File: src/rtl/hack_cpu_ctrl.sv
// Hack CPU control and register stage.
// Fetches and decodes Hack instructions, holds the A, D and PC registers,
// drives the external ALU, and moves data to and from RAM over
// request/ready handshakes so that wait-stated memories are tolerated.

module hack_cpu_ctrl #(
    parameter int                    ADDR_WIDTH = 15,
    parameter logic [ADDR_WIDTH-1:0] RESET_PC   = '0
) (
    input  logic                  clk,
    input  logic                  reset_n,
    // instruction fetch port
    output logic                  rom_req,
    output logic [ADDR_WIDTH-1:0] rom_addr,
    input  logic                  rom_ready,
    input  logic [15:0]           rom_data,
    // data memory port
    output logic                  mem_rd_req,
    output logic                  mem_wr_req,
    output logic [ADDR_WIDTH-1:0] mem_addr,
    output logic [15:0]           mem_wdata,
    input  logic [15:0]           mem_rdata,
    input  logic                  mem_ready,
    // external ALU
    output logic [15:0]           alu_x,
    output logic [15:0]           alu_y,
    output logic                  alu_zx,
    output logic                  alu_nx,
    output logic                  alu_zy,
    output logic                  alu_ny,
    output logic                  alu_f,
    output logic                  alu_no,
    input  logic [15:0]           alu_out,
    input  logic                  alu_zr,
    input  logic                  alu_ng,
    // debug and status
    output logic [ADDR_WIDTH-1:0] pc,
    output logic [15:0]           a_reg,
    output logic [15:0]           d_reg,
    output logic                  instr_done
);

    typedef enum logic [1:0] {
        S_FETCH,
        S_MREAD,
        S_EXEC,
        S_MWRITE
    } state_t;

    state_t                  state;
    logic [15:0]             ir;
    logic [15:0]             m_latch;
    logic [ADDR_WIDTH-1:0]   pc_inc;
    logic                    jump_taken;

    // Next sequential PC, wrapping naturally at the top of the address space
    assign pc_inc = pc + ADDR_WIDTH'(1);

    // Jump condition from the instruction jump bits and the live ALU flags
    assign jump_taken = (ir[2] & alu_ng) | (ir[1] & alu_zr) | (ir[0] & ~alu_ng & ~alu_zr);

    // Operands come straight from the registers so they are stable for all of EXEC
    assign alu_x    = d_reg;
    assign alu_y    = ir[12] ? m_latch : a_reg;
    assign alu_zx   = ir[11];
    assign alu_nx   = ir[10];
    assign alu_zy   = ir[9];
    assign alu_ny   = ir[8];
    assign alu_f    = ir[7];
    assign alu_no   = ir[6];
    assign rom_addr = pc;

    // Main control FSM; every request and the retire pulse are registered here.
    // After reset the FETCH state first raises rom_req, so a ready seen while
    // a request is low is never taken as a transfer.
    always_ff @(posedge clk) begin
        if (!reset_n) begin
            state      <= S_FETCH;
            pc         <= RESET_PC;
            a_reg      <= '0;
            d_reg      <= '0;
            m_latch    <= '0;
            ir         <= '0;
            rom_req    <= 1'b0;
            mem_rd_req <= 1'b0;
            mem_wr_req <= 1'b0;
            mem_addr   <= '0;
            mem_wdata  <= '0;
            instr_done <= 1'b0;
        end else begin
            instr_done <= 1'b0;
            case (state)
                S_FETCH: begin
                    if (!rom_req) begin
                        rom_req <= 1'b1;
                    end else if (rom_ready) begin
                        ir      <= rom_data;
                        rom_req <= 1'b0;
                        if (rom_data[15] && rom_data[12]) begin
                            mem_rd_req <= 1'b1;
                            mem_addr   <= a_reg[ADDR_WIDTH-1:0];
                            state      <= S_MREAD;
                        end else begin
                            state <= S_EXEC;
                        end
                    end
                end

                S_MREAD: begin
                    if (mem_ready) begin
                        m_latch    <= mem_rdata;
                        mem_rd_req <= 1'b0;
                        state      <= S_EXEC;
                    end
                end

                S_EXEC: begin
                    if (!ir[15]) begin
                        a_reg      <= {1'b0, ir[14:0]};
                        pc         <= pc_inc;
                        instr_done <= 1'b1;
                        rom_req    <= 1'b1;
                        state      <= S_FETCH;
                    end else begin
                        if (ir[5]) begin
                            a_reg <= alu_out;
                        end
                        if (ir[4]) begin
                            d_reg <= alu_out;
                        end
                        // Jump target and write address both use A as it was before this cycle
                        pc <= jump_taken ? a_reg[ADDR_WIDTH-1:0] : pc_inc;
                        if (ir[3]) begin
                            mem_addr   <= a_reg[ADDR_WIDTH-1:0];
                            mem_wdata  <= alu_out;
                            mem_wr_req <= 1'b1;
                            state      <= S_MWRITE;
                        end else begin
                            instr_done <= 1'b1;
                            rom_req    <= 1'b1;
                            state      <= S_FETCH;
                        end
                    end
                end

                S_MWRITE: begin
                    if (mem_ready) begin
                        mem_wr_req <= 1'b0;
                        instr_done <= 1'b1;
                        rom_req    <= 1'b1;
                        state      <= S_FETCH;
                    end
                end

                default: begin
                    state <= S_FETCH;
                end
            endcase
        end
    end

endmodule

File: config.mk
export PLATFORM = ihp-sg13g2
export DESIGN_NAME = hack_cpu_ctrl
export DESIGN_NICKNAME = d
export VERILOG_FILES = /design/src/rtl/hack_cpu_ctrl.sv
export SDC_FILE = /design/constraint.sdc
export NUM_CORES = 1
export LEC_CHECK = 0
export BUFFER_PORTS_ARGS = -buffer_cell sg13g2_buf_1
export CORE_ASPECT_RATIO = 1.1
export CORE_MARGIN = 20
export CORE_UTILIZATION = 42
export DETAILED_ROUTE_END_ITERATION = 8
export PLACE_DENSITY = 0.67
export SLEW_MARGIN = 0
export SYNTH_ARGS = -nofsm -noshare
export SYNTH_HDL_FRONTEND = slang
export SYNTH_SLANG_ARGS = --single-unit
File: constraint.sdc
create_clock -name clk -period 1.6 [get_ports clk]
set_clock_uncertainty 0.1 [all_clocks]
set_input_delay 0.48 -clock clk [delete_from_list [all_inputs] [get_ports clk]]
set_output_delay 0.48 -clock clk [all_outputs]
set_load 0.02 [all_outputs]
File: ihp-sg13g2_excerpts/config.mk
# From ihp-sg13g2/config.mk (excerpt)
# A value set with ?= is a default, which the design's own settings replace.
export DONT_USE_CELLS += \
sg13g2_lgcp_1 \
sg13g2_sighold \
sg13g2_slgcp_1 \
sg13g2_dfrbp_2
export IO_PLACER_V ?= Metal2
export IO_PLACER_H ?= Metal3
export MIN_ROUTING_LAYER    ?= Metal2
export MAX_ROUTING_LAYER    ?= Metal5
File: ihp-sg13g2_excerpts/tech.lef
# From ihp-sg13g2/lef/sg13g2_tech.lef (excerpt)
LAYER Metal2
  TYPE ROUTING ;
  DIRECTION VERTICAL ;
  PITCH 0.48 ;
  WIDTH 0.20 ;
END Metal2
LAYER Metal3
  TYPE ROUTING ;
  DIRECTION HORIZONTAL ;
  PITCH 0.42 ;
  WIDTH 0.20 ;
END Metal3
LAYER Metal4
  TYPE ROUTING ;
  DIRECTION VERTICAL ;
  PITCH 0.48 ;
  WIDTH 0.20 ;
END Metal4
LAYER Metal5
  TYPE ROUTING ;
  DIRECTION HORIZONTAL ;
  PITCH 0.42 ;
  WIDTH 0.20 ;
END Metal5
# From ihp-sg13g2/lef/sg13g2_stdcell.lef (excerpt)
SITE CoreSite
  CLASS CORE ;
  SIZE 0.48 BY 3.78 ;
END CoreSite
File: ihp-sg13g2_excerpts/setRC.tcl
# From ihp-sg13g2/setRC.tcl (excerpt)
# Resistance in kohm and capacitance in pF, per um of wire. Final timing uses extracted values instead.
set_layer_rc -layer Metal2 -resistance 2.53519E-03 -capacitance 1.69121E-04
set_layer_rc -layer Metal3 -resistance 1.54329E-03 -capacitance 1.82832E-04
set_layer_rc -layer Metal4 -resistance 6.31424E-04 -capacitance 1.66454E-04
set_layer_rc -layer Metal5 -resistance 6.84051E-04 -capacitance 8.57431E-05
set_wire_rc -signal -resistance 2.07259E-03 -capacitance 1.73072E-04
set_wire_rc -clock -resistance 2.48603E-03 -capacitance 1.44812E-04
File: ihp-sg13g2_excerpts/cells.lib
/* Parts of the Liberty data used for synthesis and timing (excerpt, values as in the source). It
   holds, for a selection of cell families, the type with the most instances after synthesis of run
   1. Some cells of the worst setup path after synthesis of run 1 are included. Delay tables are
   given for some arcs of that path, cut to the rows and columns near its slews and loads. Of an
   arc's conditions, only those that set its delay on the path are kept. Other cells, attributes and
   tables are omitted. */
/* ihp-sg13g2/lib/sg13g2_stdcell_typ_1p20V_25C.lib */
library (sg13g2_stdcell_typ_1p20V_25C) {
  delay_model : table_lookup;
  capacitive_load_unit (1,pf);
  leakage_power_unit : "1pW";
  time_unit : "1ns";
  voltage_unit : "1V";
  input_threshold_pct_fall : 50;
  input_threshold_pct_rise : 50;
  nom_temperature : 25;
  nom_voltage : 1.2;
  output_threshold_pct_fall : 50;
  output_threshold_pct_rise : 50;
  slew_lower_threshold_pct_fall : 20;
  slew_lower_threshold_pct_rise : 20;
  slew_upper_threshold_pct_fall : 80;
  slew_upper_threshold_pct_rise : 80;
  operating_conditions (sg13g2_stdcell_typ_1p20V_25C) {
    process : 1;
    temperature : 25;
    voltage : 1.2;
  }
  lu_table_template (TIMING_DELAY_7x7ds1) {
    variable_1 : input_net_transition;
    variable_2 : total_output_net_capacitance;
  }
  cell (sg13g2_a21oi_1) {
    area : 9.072;
    cell_leakage_power : 114.477;
    pin (Y) {
      direction : "output";
      function : "!((A1*A2)+B1)";
      timing () {
        related_pin : "B1";
        timing_sense : negative_unate;
        timing_type : combinational;
        when : "(A1 * !A2)";
        cell_fall (TIMING_DELAY_7x7ds1) {
          index_1 ("0.0186, 0.0966, 0.174");
          index_2 ("0.001, 0.0234");
          values ( \
            "0.0222611, 0.0743531", \
            "0.0440485, 0.120523", \
            "0.0556424, 0.155019" \
          );
        }
      }
    }
    pin (A1) {
      direction : "input";
      capacitance : 0.00301392;
    }
    pin (A2) {
      direction : "input";
      capacitance : 0.00304949;
    }
    pin (B1) {
      direction : "input";
      capacitance : 0.00287829;
    }
  }
  cell (sg13g2_a221oi_1) {
    area : 14.5152;
    pin (Y) {
      direction : "output";
      function : "!((A1*A2)+(B1*B2)+C1)";
      timing () {
        related_pin : "B1";
        timing_sense : negative_unate;
        timing_type : combinational;
        when : "(A1 * !A2 * B2 * !C1)";
        cell_rise (TIMING_DELAY_7x7ds1) {
          index_1 ("0.0186, 0.0966");
          index_2 ("0.001, 0.0234, 0.039");
          values ( \
            "0.0954356, 0.296232, 0.433787", \
            "0.122105, 0.32595, 0.464102" \
          );
        }
      }
    }
    pin (A1) {
      direction : "input";
      capacitance : 0.00296655;
    }
    pin (A2) {
      direction : "input";
      capacitance : 0.00300247;
    }
    pin (B1) {
      direction : "input";
      capacitance : 0.00292453;
    }
    pin (B2) {
      direction : "input";
      capacitance : 0.00302059;
    }
    pin (C1) {
      direction : "input";
      capacitance : 0.0028559;
    }
  }
  cell (sg13g2_and2_1) {
    area : 9.072;
    pin (X) {
      direction : "output";
      function : "(A*B)";
      timing () {
        related_pin : "B";
        timing_sense : positive_unate;
        timing_type : combinational;
        cell_rise (TIMING_DELAY_7x7ds1) {
          index_1 ("0.0186, 0.0966, 0.174");
          index_2 ("0.001, 0.0234");
          values ( \
            "0.0708644, 0.139707", \
            "0.101782, 0.171414", \
            "0.12286, 0.19369" \
          );
        }
      }
    }
    pin (A) {
      direction : "input";
      capacitance : 0.00254256;
    }
    pin (B) {
      direction : "input";
      capacitance : 0.00253612;
    }
  }
  cell (sg13g2_buf_2) {
    area : 9.072;
    pin (X) {
      direction : "output";
      function : "A";
      timing () {
        related_pin : "A";
        timing_sense : positive_unate;
        timing_type : combinational;
        cell_rise (TIMING_DELAY_7x7ds1) {
          index_1 ("0.0186, 0.0966, 0.174");
          index_2 ("0.001, 0.0468");
          values ( \
            "0.0560683, 0.126202", \
            "0.0935084, 0.164723", \
            "0.117733, 0.190429" \
          );
        }
      }
    }
    pin (A) {
      direction : "input";
      capacitance : 0.00261926;
    }
  }
  cell (sg13g2_buf_4) {
    area : 14.5152;
    pin (X) {
      direction : "output";
      function : "A";
      timing () {
        related_pin : "A";
        timing_sense : positive_unate;
        timing_type : combinational;
        cell_rise (TIMING_DELAY_7x7ds1) {
          index_1 ("0.0186, 0.0966");
          index_2 ("0.001, 0.0936, 0.156");
          values ( \
            "0.0708627, 0.146472, 0.190494", \
            "0.112562, 0.189354, 0.233147" \
          );
        }
      }
    }
    pin (A) {
      direction : "input";
      capacitance : 0.00370215;
    }
  }
  cell (sg13g2_dfrbpq_1) {
    area : 48.9888;
    cell_leakage_power : 510.516;
    pin (Q) {
      direction : "output";
      function : "IQ";
    }
    pin (CLK) {
      direction : "input";
      capacitance : 0.00276968;
    }
    pin (D) {
      direction : "input";
      capacitance : 0.00141962;
    }
    pin (RESET_B) {
      direction : "input";
      capacitance : 0.00508666;
    }
    ff (IQ,IQN) {
      clear : "RESET_B'";
      clocked_on : "CLK";
      next_state : "D";
    }
  }
  cell (sg13g2_nand2_1) {
    area : 7.2576;
    cell_leakage_power : 81.2456;
    pin (Y) {
      direction : "output";
      function : "!(A*B)";
    }
    pin (A) {
      direction : "input";
      capacitance : 0.00288593;
    }
    pin (B) {
      direction : "input";
      capacitance : 0.00297812;
    }
  }
  cell (sg13g2_nand2b_1) {
    area : 9.072;
    pin (Y) {
      direction : "output";
      function : "!(!A_N*B)";
      timing () {
        related_pin : "A_N";
        timing_sense : positive_unate;
        timing_type : combinational;
        cell_fall (TIMING_DELAY_7x7ds1) {
          index_1 ("0.0186, 0.0966");
          index_2 ("0.001, 0.0234, 0.039");
          values ( \
            "0.0626503, 0.158686, 0.222765", \
            "0.0948581, 0.191487, 0.25572" \
          );
        }
      }
    }
    pin (A_N) {
      direction : "input";
      capacitance : 0.00224218;
    }
    pin (B) {
      direction : "input";
      capacitance : 0.00302537;
    }
  }
  cell (sg13g2_o21ai_1) {
    area : 9.072;
    cell_leakage_power : 126.64;
    pin (Y) {
      direction : "output";
      function : "!((A1+A2)*B1)";
      timing () {
        related_pin : "A2";
        timing_sense : negative_unate;
        timing_type : combinational;
        cell_rise (TIMING_DELAY_7x7ds1) {
          index_1 ("0.0186, 0.0966");
          index_2 ("0.001, 0.0234, 0.039");
          values ( \
            "0.0584838, 0.216364, 0.323736", \
            "0.0878974, 0.251992, 0.359716" \
          );
        }
      }
    }
    pin (A1) {
      direction : "input";
      capacitance : 0.00337155;
    }
    pin (A2) {
      direction : "input";
      capacitance : 0.0033406;
    }
    pin (B1) {
      direction : "input";
      capacitance : 0.00320963;
    }
  }
}
**Cells and area after synthesis of run 1, for the excerpt's cell types**

Instances and area:

| cell | count | area of all instances (um^2) |
|---|---|---|
| dfrbpq_1 | 116 | 5682.7 |
| a21oi_1 | 88 | 798.3 |
| nand2_1 | 78 | 566.1 |
| o21ai_1 | 77 | 698.5 |
| and2_1 | 43 | 390.1 |
| nand2b_1 | 23 | 208.7 |
| buf_2 | 19 | 172.4 |
| buf_4 | 5 | 72.6 |
| a221oi_1 | 3 | 43.5 |
| other types (19) | 216 | 2242.2 |
| total | 668 | 10875.1 |

**Slew, load and delay along the worst setup path after synthesis of run 1**

Ideal clock, no wire load.

- Path kind: input to register
- Input arrival: 0.4800 ns

Arc by arc:

| cell | pins | edge in and out | input slew (ns) | fanout | load capacitance (pF) | cell delay (ns) | arrival at the output (ns) |
|---|---|---|---|---|---|---|---|
| nand2b_1 | A_N -> Y | fall -> fall | 0.0000 | 1 | 0.0032 | 0.0642 | 0.5442 |
| o21ai_1 | A2 -> Y | fall -> rise | 0.0360 | 1 | 0.0027 | 0.0769 | 0.6211 |
| buf_2 | A -> X | rise -> rise | 0.0658 | 9 | 0.0266 | 0.1182 | 0.7393 |
| and2_1 | B -> X | rise -> rise | 0.0658 | 1 | 0.0039 | 0.0984 | 0.8377 |
| buf_4 | A -> X | rise -> rise | 0.0308 | 8 | 0.0285 | 0.0999 | 0.9376 |
| buf_4 | A -> X | rise -> rise | 0.0456 | 10 | 0.0311 | 0.1100 | 1.0476 |
| a21oi_1 | B1 -> Y | rise -> fall | 0.0486 | 1 | 0.0029 | 0.0359 | 1.0836 |
| a221oi_1 | B1 -> Y | fall -> rise | 0.0437 | 1 | 0.0014 | 0.1077 | 1.1913 |

- Arrival: 1.1913 ns
- Required time: 1.3619 ns
- Setup slack: 0.1706 ns

==> results.tsv, run 1 <==
metric	value	unit
status	finished, violations left	
violations	fanout limit	
grt_max_degree	17	
grtUsageTotal	9.08	%
finalNetCount	1081	
hold_violations	0	
cts_tree	built	
die_y	209	um
start_util	43.7	%
postCtsHoldBufs	0	
internal_power	7.19	mW
drtPass1Iterations	4	
post-route-drc-count	0	
path_max_fanout	6	
drv_cap	0	
p_clk_share	47.7	%
taps	0	
synthCells	668	
die-width	193	um
num_rows	43	
clockBufferDepth	3	
setup_tns	0	ns
place_area	13100	sq um
p_switching	1.52	mW
wl_metal2	14500	um
io_pins	189	
leakagePower	712	nW
cts.htree.levels	5	
crit_start	ir[12]	
synth_cell_types	28	
synth.top_cell.area_share	52.3	%
syn_area	10900	sq um
cp-end-kind	primary output	
fin_crit_sh	97.9	%
p_comb_share	5.5	%
insertion_delay	0.37	ns
finalMaxSlewViolations	0	
cts_buffers	49	
drv_fanout	1	
yosys_warnings	1	
cts_root_buf	buf_8	
rsz0062_at_grt	true	
final_area	14700	sq um
clkSinkCount	116	
ir_drop	0.0167	V
avgSynthCellArea	16.3	sq um
yosys.area.top_type	dfrbpq_1	
synth_seq_cells	116	
finalSetupViolations	0	
grt_pass1_wl	40500	um
antenna_found_initial	0	
drt_iter0_drc	330	
max-slew-margin-rel	90.1	%
reg2reg_from	ir[15]	
wire_per_inst	26.2	um
yosysSeqAreaShare	52.3	%
clk_pin_slew_worst_paths	0.02	ns
grt_pass1_vias	5611	
arrival	0.99	ns
grt_overflow_total	0	
worstHoldStart	mem_rdata[2]	
gp_congestion	0.553	
p_sw_share	17.4	%
period_minus_slack	1.57	ns
via_per_inst	5.31	
io_buffers	188	
drt-total-wl	27200	um
hpwlAfterDp	21600	um
fillerInstances	1388	
power_density	592	nW/um^2
hold_path.class	in2reg	
dieArea	40400	sq um
fmax	0.638	GHz
start_kind	flop	
holdWs	0.170	ns
wl_metal4	611	um
via_count	5510	
crit_type	reg2out	
power_frac_seq	46.8	%
area_delta_synth_final	35.2	%
yosys-top-cells-area	dfrbpq_1 52%, a21oi_1 7.3%, mux2_1 7.2%	
core-area	24900	sq um
final_antenna_net_count	0	
tightest_slew	0.247	ns
cp.required	1.02	ns
wl_metal3	12000	um
antenna_cells	0	
drive_gt1_share	7.71	%
[metal layers]
layer | part of all wire [%] | up-vias | global-route usage (%)
Metal1 | - | 2941 | -
Metal4 | 2.2 | 0 | 0
Metal2 | 53 | 2459 | 23.0
Metal3 | 44 | 110 | 14.3
Metal5 | 0 | - | 0
[critical path, stage by stage, from the launching register on]
cell and delay, ns:
dfrbpq_2 0.22, buf_4 0.13, mux2_1 0.17, buf_2 0.11
[worst paths after layout]
kind | end | cells past startpoint | slack [ns]
max | alu_y[0] | 3 | 0.03
min | m_latch[2] | 3 | 0.17
max reg2reg | mem_addr[13] | 7 | 0.19
min reg2reg | mem_rd_req | 2 | 0.18
[cell usage after synthesis]
library cell	n
nand3_1	11
a21o_1	1
inv_2	1
nor2_2	2
or2_1	2
nor2_1	29
a21oi_1	88
and4_1	3
nor4_1	1
nor2b_1	17
inv_1	13
buf_2	19
tiehi	1
nand2_1	78
nand2b_1	23
nor3_1	7
o21ai_1	77
dfrbpq_1	116
a22oi_1	11
a221oi_1	3
mux2_1	43
and2_1	43
buf_8	2
buf_1	60
nand3b_1	3
buf_4	5
nand4_1	7
and3_1	2
[metrics by stage]
step | total power, mW | worst slack (ns) | instances | utilization [%]
global route | 8.97 | -0.0277 | 1037 | 59.1
global placement | 4.57 | 0.0128 | 974 | 52.5
finish | 8.70 | 0.0338 | 1037 | 59.1
detailed placement | 4.57 | -0.0117 | 975 | 52.6
CTS | 8.74 | -0.000850 | 1036 | 59.0
floorplan | 4.38 | 0.171 | 783 | -
[layout make-up]
type	count	area [sq um]	share of cell area, %
Clock buffer	49	1500	10.2
Clock inverter	12	65.3	0.444
Inverter	14	81.6	0.555
Multi-Input combinational cell	451	4380	29.8
Sequential cell	116	5680	38.7
Tie cell	116	842	5.73
Timing Repair Buffer	279	2140	14.6
[kinds of logic after synthesis]
group | count (synthesis) | synth area share [%]
AO/OA/AOI/OAI | 180 | 15.4
buffers and inverters | 100 | 7.41
other | 1 | 0.0667
AND/OR/NAND/NOR | 228 | 17.7
multiplexers | 43 | 7.17
flip-flops | 116 | 52.3
[layout by cell type, fill, tap and decap left out, types with 3 or more instances in the layout]
cell type / Yosys / final
nand4_1: 7 / 7
buf_1: 60 / 254
nand3_1: 11 / 11
inv_1: 13 / 23
nand2_1: 78 / 78
tiehi: 1 / 116
buf_4: 5 / 3
mux2_1: 43 / 43
nor2_1: 29 / 29
dfrbpq_1: 116 / 115
buf_8: 2 / 37
a221oi_1: 3 / 3
a21oi_1: 88 / 88
and2_1: 43 / 43
a22oi_1: 11 / 11
inv_2: 1 / 3
nand3b_1: 3 / 3
nand2b_1: 23 / 23
o21ai_1: 77 / 77
buf_16: 0 / 16
nor3_1: 7 / 7
and4_1: 3 / 3
nor2b_1: 17 / 17
buf_2: 19 / 18
[power by group through the flow]
stage,Clock (mW),Sequential [mW],Combinational (mW)
after CTS,4.19,4.07,0.479
after global routing,4.36,4.08,0.534
after detailed placement,0,4.10,0.471
after global placement,0,4.10,0.468
after floorplan,0,4.10,0.278
final,4.15,4.07,0.482
[what timing repair did]
item                                   4_1_cts  5_1_grt
setup buffers                                0        1
resized for setup                           11        5
pin swaps                                    0        2
setup endpoints to repair                   15       13
endpoints found under the hold margin        0        0
(Power assumes the default switching activity.)
==> run 2, diff against run 1 <==
==> constraint.sdc (replaced) <==
create_clock -name clk -period 1.89 [get_ports clk]
set_clock_uncertainty 0.1 [all_clocks]
set_input_delay 0.567 -clock clk [delete_from_list [all_inputs] [get_ports clk]]
set_output_delay 0.567 -clock clk [all_outputs]
set_load 0.02 [all_outputs]
==> run 2 against run 1 <==
The run still ends with fanout limit unresolved; utilization down 0.69 points; die area unchanged; hold slack better by 0.032 ns; wire length down 1.0%; register-to-register slack better by 0.22 ns; via count down 1.5%; critical path type unchanged.
==> results.tsv, run 2 (synthesis results as in run 1) <==
metric	value	unit	change
reg2reg_from	state[1]		
tightest_slew	0.328	ns	+0.0812 ns
cp.required	1.22	ns	+0.20 ns
arrival	1.10	ns	+0.11 ns
grt_max_degree	17		unchanged
io_buffers	188		unchanged
critical-path-max-stage-delay	0.24	ns	+0.02 ns
power_density	505	nW/um^2	-15%
post-cts-setup-buffers	0		unchanged
final_area	14500	sq um	-1.2%
finalNetCount	1065		-1.5%
hold_violations	0		unchanged
violations	fanout limit		
ir_drop	0.00784	V	-53%
num_rows	43		unchanged
reg2reg_depth	6		-1
antenna_found_initial	0		unchanged
crit_start	ir[12]		
max-slew-margin-rel	86.9	%	-3.2 points
crit_chain	buf_2 -> mux2_1 -> buf_1		
start_util	43.7	%	unchanged
via_per_inst	5.31		about the same
finalMaxSlewViolations	0		unchanged
cts_buffers	49		unchanged
cp-end-kind	primary output		
start_kind	flop		
slowest_stage	dfrbpq_1		
status	finished, violations left		
setup_tns	0	ns	unchanged
insertion_delay	0.37	ns	about the same
fin_util	58.4	%	-0.69 points
clockBufferDepth	3		unchanged
cts.htree.levels	5		unchanged
rsz0062_at_grt	false		
fmax	0.566	GHz	
finalSetupViolations	0		unchanged
grt_overflow_total	0		unchanged
cts_tree	built		
period_minus_slack	1.77	ns	
grt_pass1_vias	5645		+0.61%
drv_fanout	1		unchanged
core-area	24900	sq um	unchanged
place_area	13000	sq um	-0.93%
final_antenna_net_count	0		unchanged
clkSinkCount	116		unchanged
post-route-drc-count	0		unchanged
grtUsageTotal	8.94	%	-0.14 points
leakagePower	713	nW	about the same
drt_iter0_drc	314		-4.8%
drive_gt1_share	6.37	%	-1.3 points
hpwlAfterDp	21400	um	-0.96%
io_pins	189		unchanged
drv_cap	0		unchanged
drtPass1Iterations	4		unchanged
antenna_cells	0		unchanged
dieArea	40400	sq um	unchanged
crit_type	reg2out		
wire_per_inst	26.4	um	+0.53%
gp_congestion	0.550		-0.63%
taps	0		unchanged
holdWs	0.202	ns	+0.0318 ns
cts_root_buf	buf_8		
area_delta_synth_final	33.6	%	
via_count	5425		-1.5%
final_cell_mix	250 x buf_1, 116 x dfrbpq_1, 116 x tiehi		
worstHoldStart	mem_wdata[2]		
die_y	209	um	unchanged
path_max_fanout	8		+2
die-width	193	um	unchanged
holdPathStages	2		-1
grt_pass1_wl	39900	um	-1.4%
fin_crit_sh	93.4	%	
drt-total-wl	26900	um	-1.0%
clk_pin_slew_worst_paths	0.02	ns	about the same
layout.cells.most_common	buf_1		
hold_path.class	reg2reg		
[run 2: report_power, final]
| group | internal, mW | total (mW) | switching (mW) |
|---|---|---|---|
| logic | 0.147 | 0.389 | 0.242 |
| registers | 3.40 | 3.45 | 0.0461 |
| clock network | 2.52 | 3.50 | 0.983 |
| total | 6.07 | 7.34 | 1.27 |
[run 2: final cells by class]
type	instances	area [sq um]
inverter	14	78.0
tie	116	842
multi-input combinational	451	4380
sequential	116	5680
clock buffer	49	1500
fill	1441	10400
timing repair buffer	263	1980
clock inverter	12	65.3
[run 2: stage by stage]
stage | total power [mW] | setup slack (ns) | cells
2_1_floorplan | 3.71 | 0.374 | 783
3_3_place_gp | 3.86 | 0.161 | 960
3_5_place_dp | 3.86 | 0.130 | 960
4_1_cts | 7.38 | 0.0156 | 1021
5_1_grt | 7.56 | 0.0385 | 1021
6_report | 7.34 | 0.124 | 1021
[run 2: layer usage]
metal   vias up  GRT usage, %  routed length, um
Metal1     2918             -                  -
Metal2     2431          22.5              14700
Metal3       76          14.0              11800
Metal4        0         0.145                458
Metal5        -             0                  0
[run 2: path summary, 6_finish.rpt]
| check | to | slack, ns |
|---|---|---|
| setup / recovery | alu_y[14] | 0.12 |
| hold / removal | mem_wdata[2] | 0.20 |
| setup reg to reg | pc[9] | 0.41 |
| hold reg to reg | mem_wdata[2] | 0.20 |
[run 2: worst max-delay path: cells and delay by family (launching register included)]
family | cells | cell delay [ns]
flip-flops | 1 | 0.24
buffers and inverters | 2 | 0.30
multiplexers | 1 | 0.20
[run 2: timing repair]
item	4_1_cts	5_1_grt
endpoints found under the setup margin	0	8
gates resized for setup	0	1
hold buffers	0	0
==> run 3, diff against run 2 <==
--- a/config.mk
+++ b/config.mk
@@ -6,6 +6,7 @@
 export NUM_CORES = 1
 export LEC_CHECK = 0
 export BUFFER_PORTS_ARGS = -buffer_cell sg13g2_buf_1
+export CAP_MARGIN = 10
 export CORE_ASPECT_RATIO = 1.1
 export CORE_MARGIN = 20
 export CORE_UTILIZATION = 42
==> constraint.sdc (replaced) <==
create_clock -name clk -period 1.8 [get_ports clk]
set_clock_uncertainty 0.1 [all_clocks]
set_input_delay 0.54 -clock clk [delete_from_list [all_inputs] [get_ports clk]]
set_output_delay 0.54 -clock clk [all_outputs]
set_load 0.02 [all_outputs]
==> run 3 against run 2 <==
The run still ends with fanout limit unresolved; non-clock buffer count is 4 lower; sequential share of layout area is 0.15 points higher; critical endpoint is now alu_y[13]; critical path depth stayed put; largest cell class unchanged; clock power is 5% higher; sequential cell count stayed put.
==> results.tsv, run 3 (synthesis results as in run 1) <==
metric	value	unit	change
rsz0062_at_grt	false		
wl_metal3	11800	um	+0.27%
clockBufferDepth	3		unchanged
finalSetupViolations	0		unchanged
status	finished, violations left		
hold_violations	0		unchanged
cts_root_buf	buf_8		
final_antenna_net_count	0		unchanged
grt_pass1_wl	39700	um	-0.69%
die-width	193	um	unchanged
final_cell_mix	249 x buf_1, 116 x tiehi, 115 x dfrbpq_1		
fin_crit_sh	94.5	%	
antenna_cells	0		unchanged
path_max_fanout	8		unchanged
antenna_found_initial	0		unchanged
max-slew-margin-rel	86.8	%	about the same
wire_per_inst	26.3	um	-0.38%
p_comb_share	5.2	%	about the same
grt_max_degree	17		unchanged
layout.cells.non_filler	1017		-0.39%
grt_pass1_vias	5502		-2.5%
dieArea	40400	sq um	unchanged
finalNetCount	1061		-0.38%
area_delta_synth_final	33.1	%	
wl_metal4	367	um	-20%
grt_overflow_total	0		unchanged
fmax	0.588	GHz	
core-area	24900	sq um	unchanged
num_rows	43		unchanged
drv_fanout	1		unchanged
start_util	43.7	%	unchanged
place_area	12900	sq um	-0.41%
holdWs	0.197	ns	-0.00515 ns
clkSinkCount	116		unchanged
setup_tns	0	ns	unchanged
insertion_delay	0.37	ns	about the same
p_sw_share	17.4	%	+0.11 points
gp_congestion	0.553		+0.51%
hpwlAfterDp	21100	um	-1.3%
drv_cap	0		unchanged
cts_tree	built		
tightest_slew	0.330	ns	+0.00156 ns
p_clk_share	47.8	%	about the same
drt-total-wl	26700	um	-0.77%
cp-end-kind	primary output		
internal_power	6.37	mW	+5.0%
clk_pin_slew_worst_paths	0.02	ns	about the same
io_buffers	188		unchanged
hold_path.class	reg2reg		
drive_gt1_share	6.19	%	-0.17 points
power_frac_seq	46.9	%	about the same
post-route-drc-count	0		unchanged
layout.cells.most_common	buf_1		
period_minus_slack	1.70	ns	
start_kind	flop		
final_area	14500	sq um	-0.35%
ir_drop	0.0188	V	+140%
cts.htree.levels	5		unchanged
grtUsageTotal	8.90	%	-0.039 points
violations	fanout limit		
taps	0		unchanged
fillerInstances	1387		-3.7%
cts_buffers	49		unchanged
die_y	209	um	unchanged
drtPass1Iterations	4		unchanged
via_per_inst	5.32		+0.19%
arrival	1.06	ns	-0.04 ns
fin_util	58.2	%	-0.20 points
p_switching	1.34	mW	+5.8%
drt_iter0_drc	257		-18%
io_pins	189		unchanged
power_density	533	nW/um^2	+5.5%
finalMaxSlewViolations	0		unchanged
leakagePower	728	nW	+2.0%
cp.required	1.16	ns	-0.06 ns
via_count	5414		-0.20%
postCtsHoldBufs	0		unchanged
post-cts-setup-buffers	0		unchanged
wl_metal2	14500	um	-1.0%
crit_type	reg2out		
dp_cells	956		-0.42%
-- run 3: area by class of cell --
| type | count | area (sq um) | share of cell area [%] |
|---|---|---|---|
| flip-flops and latches | 116 | 5680 | 39.3 |
| inverters | 14 | 78.0 | 0.539 |
| clock inverters | 12 | 65.3 | 0.451 |
| repair buffers | 259 | 1930 | 13.3 |
| multi-input cells | 451 | 4380 | 30.2 |
| tie cells | 116 | 842 | 5.81 |
| clock buffers | 49 | 1500 | 10.4 |
-- run 3: worst paths after layout --
| kind | startpoint | endpoint | slack (ns) | cells after the start |
|---|---|---|---|---|
| max | ir[12] | alu_y[13] | 0.1 | 3 |
| min | mem_rd_req | mem_rd_req | 0.20 | 2 |
| max reg2reg | ir[15] | mem_addr[14] | 0.22 | 6 |
| min reg2reg | mem_rd_req | mem_rd_req | 0.20 | 2 |
-- run 3: stage by stage --
step / total power, mW / setup slack, ns
after floorplan: 3.89 / 0.311
after global placement: 4.05 / 0.113
after detailed placement: 4.05 / 0.0703
after CTS: 7.75 / 0.0255
after global routing: 7.95 / 0.0133
final: 7.72 / 0.0990
-- run 3: metal layers --
metal | vias to the layer above | share of wire [%] | GRT usage, %
Metal1 | 2907 | - | -
Metal2 | 2413 | 54 | 22.6
Metal3 | 94 | 44 | 14.0
Metal4 | 0 | 1.4 | 0.0112
Metal5 | - | 0 | 0
-- run 3: timing repair --
action	CTS	global route
pin swaps	0	0
resized for setup	1	1
endpoints found under the setup margin	5	4
-- run 3: power groups by stage --
stage / clock network [mW] / registers, mW / logic [mW]
floorplan: 0 / 3.65 / 0.247
global placement: 0 / 3.65 / 0.399
detailed placement: 0 / 3.65 / 0.400
CTS: 3.72 / 3.63 / 0.403
global route: 3.87 / 3.63 / 0.447
finish: 3.69 / 3.62 / 0.404
-- run 3: critical path, cell delays in order, from the launching register on --
cell,delay (ns)
dfrbpq_2,0.25
buf_2,0.15
mux2_1,0.17
buf_1,0.12
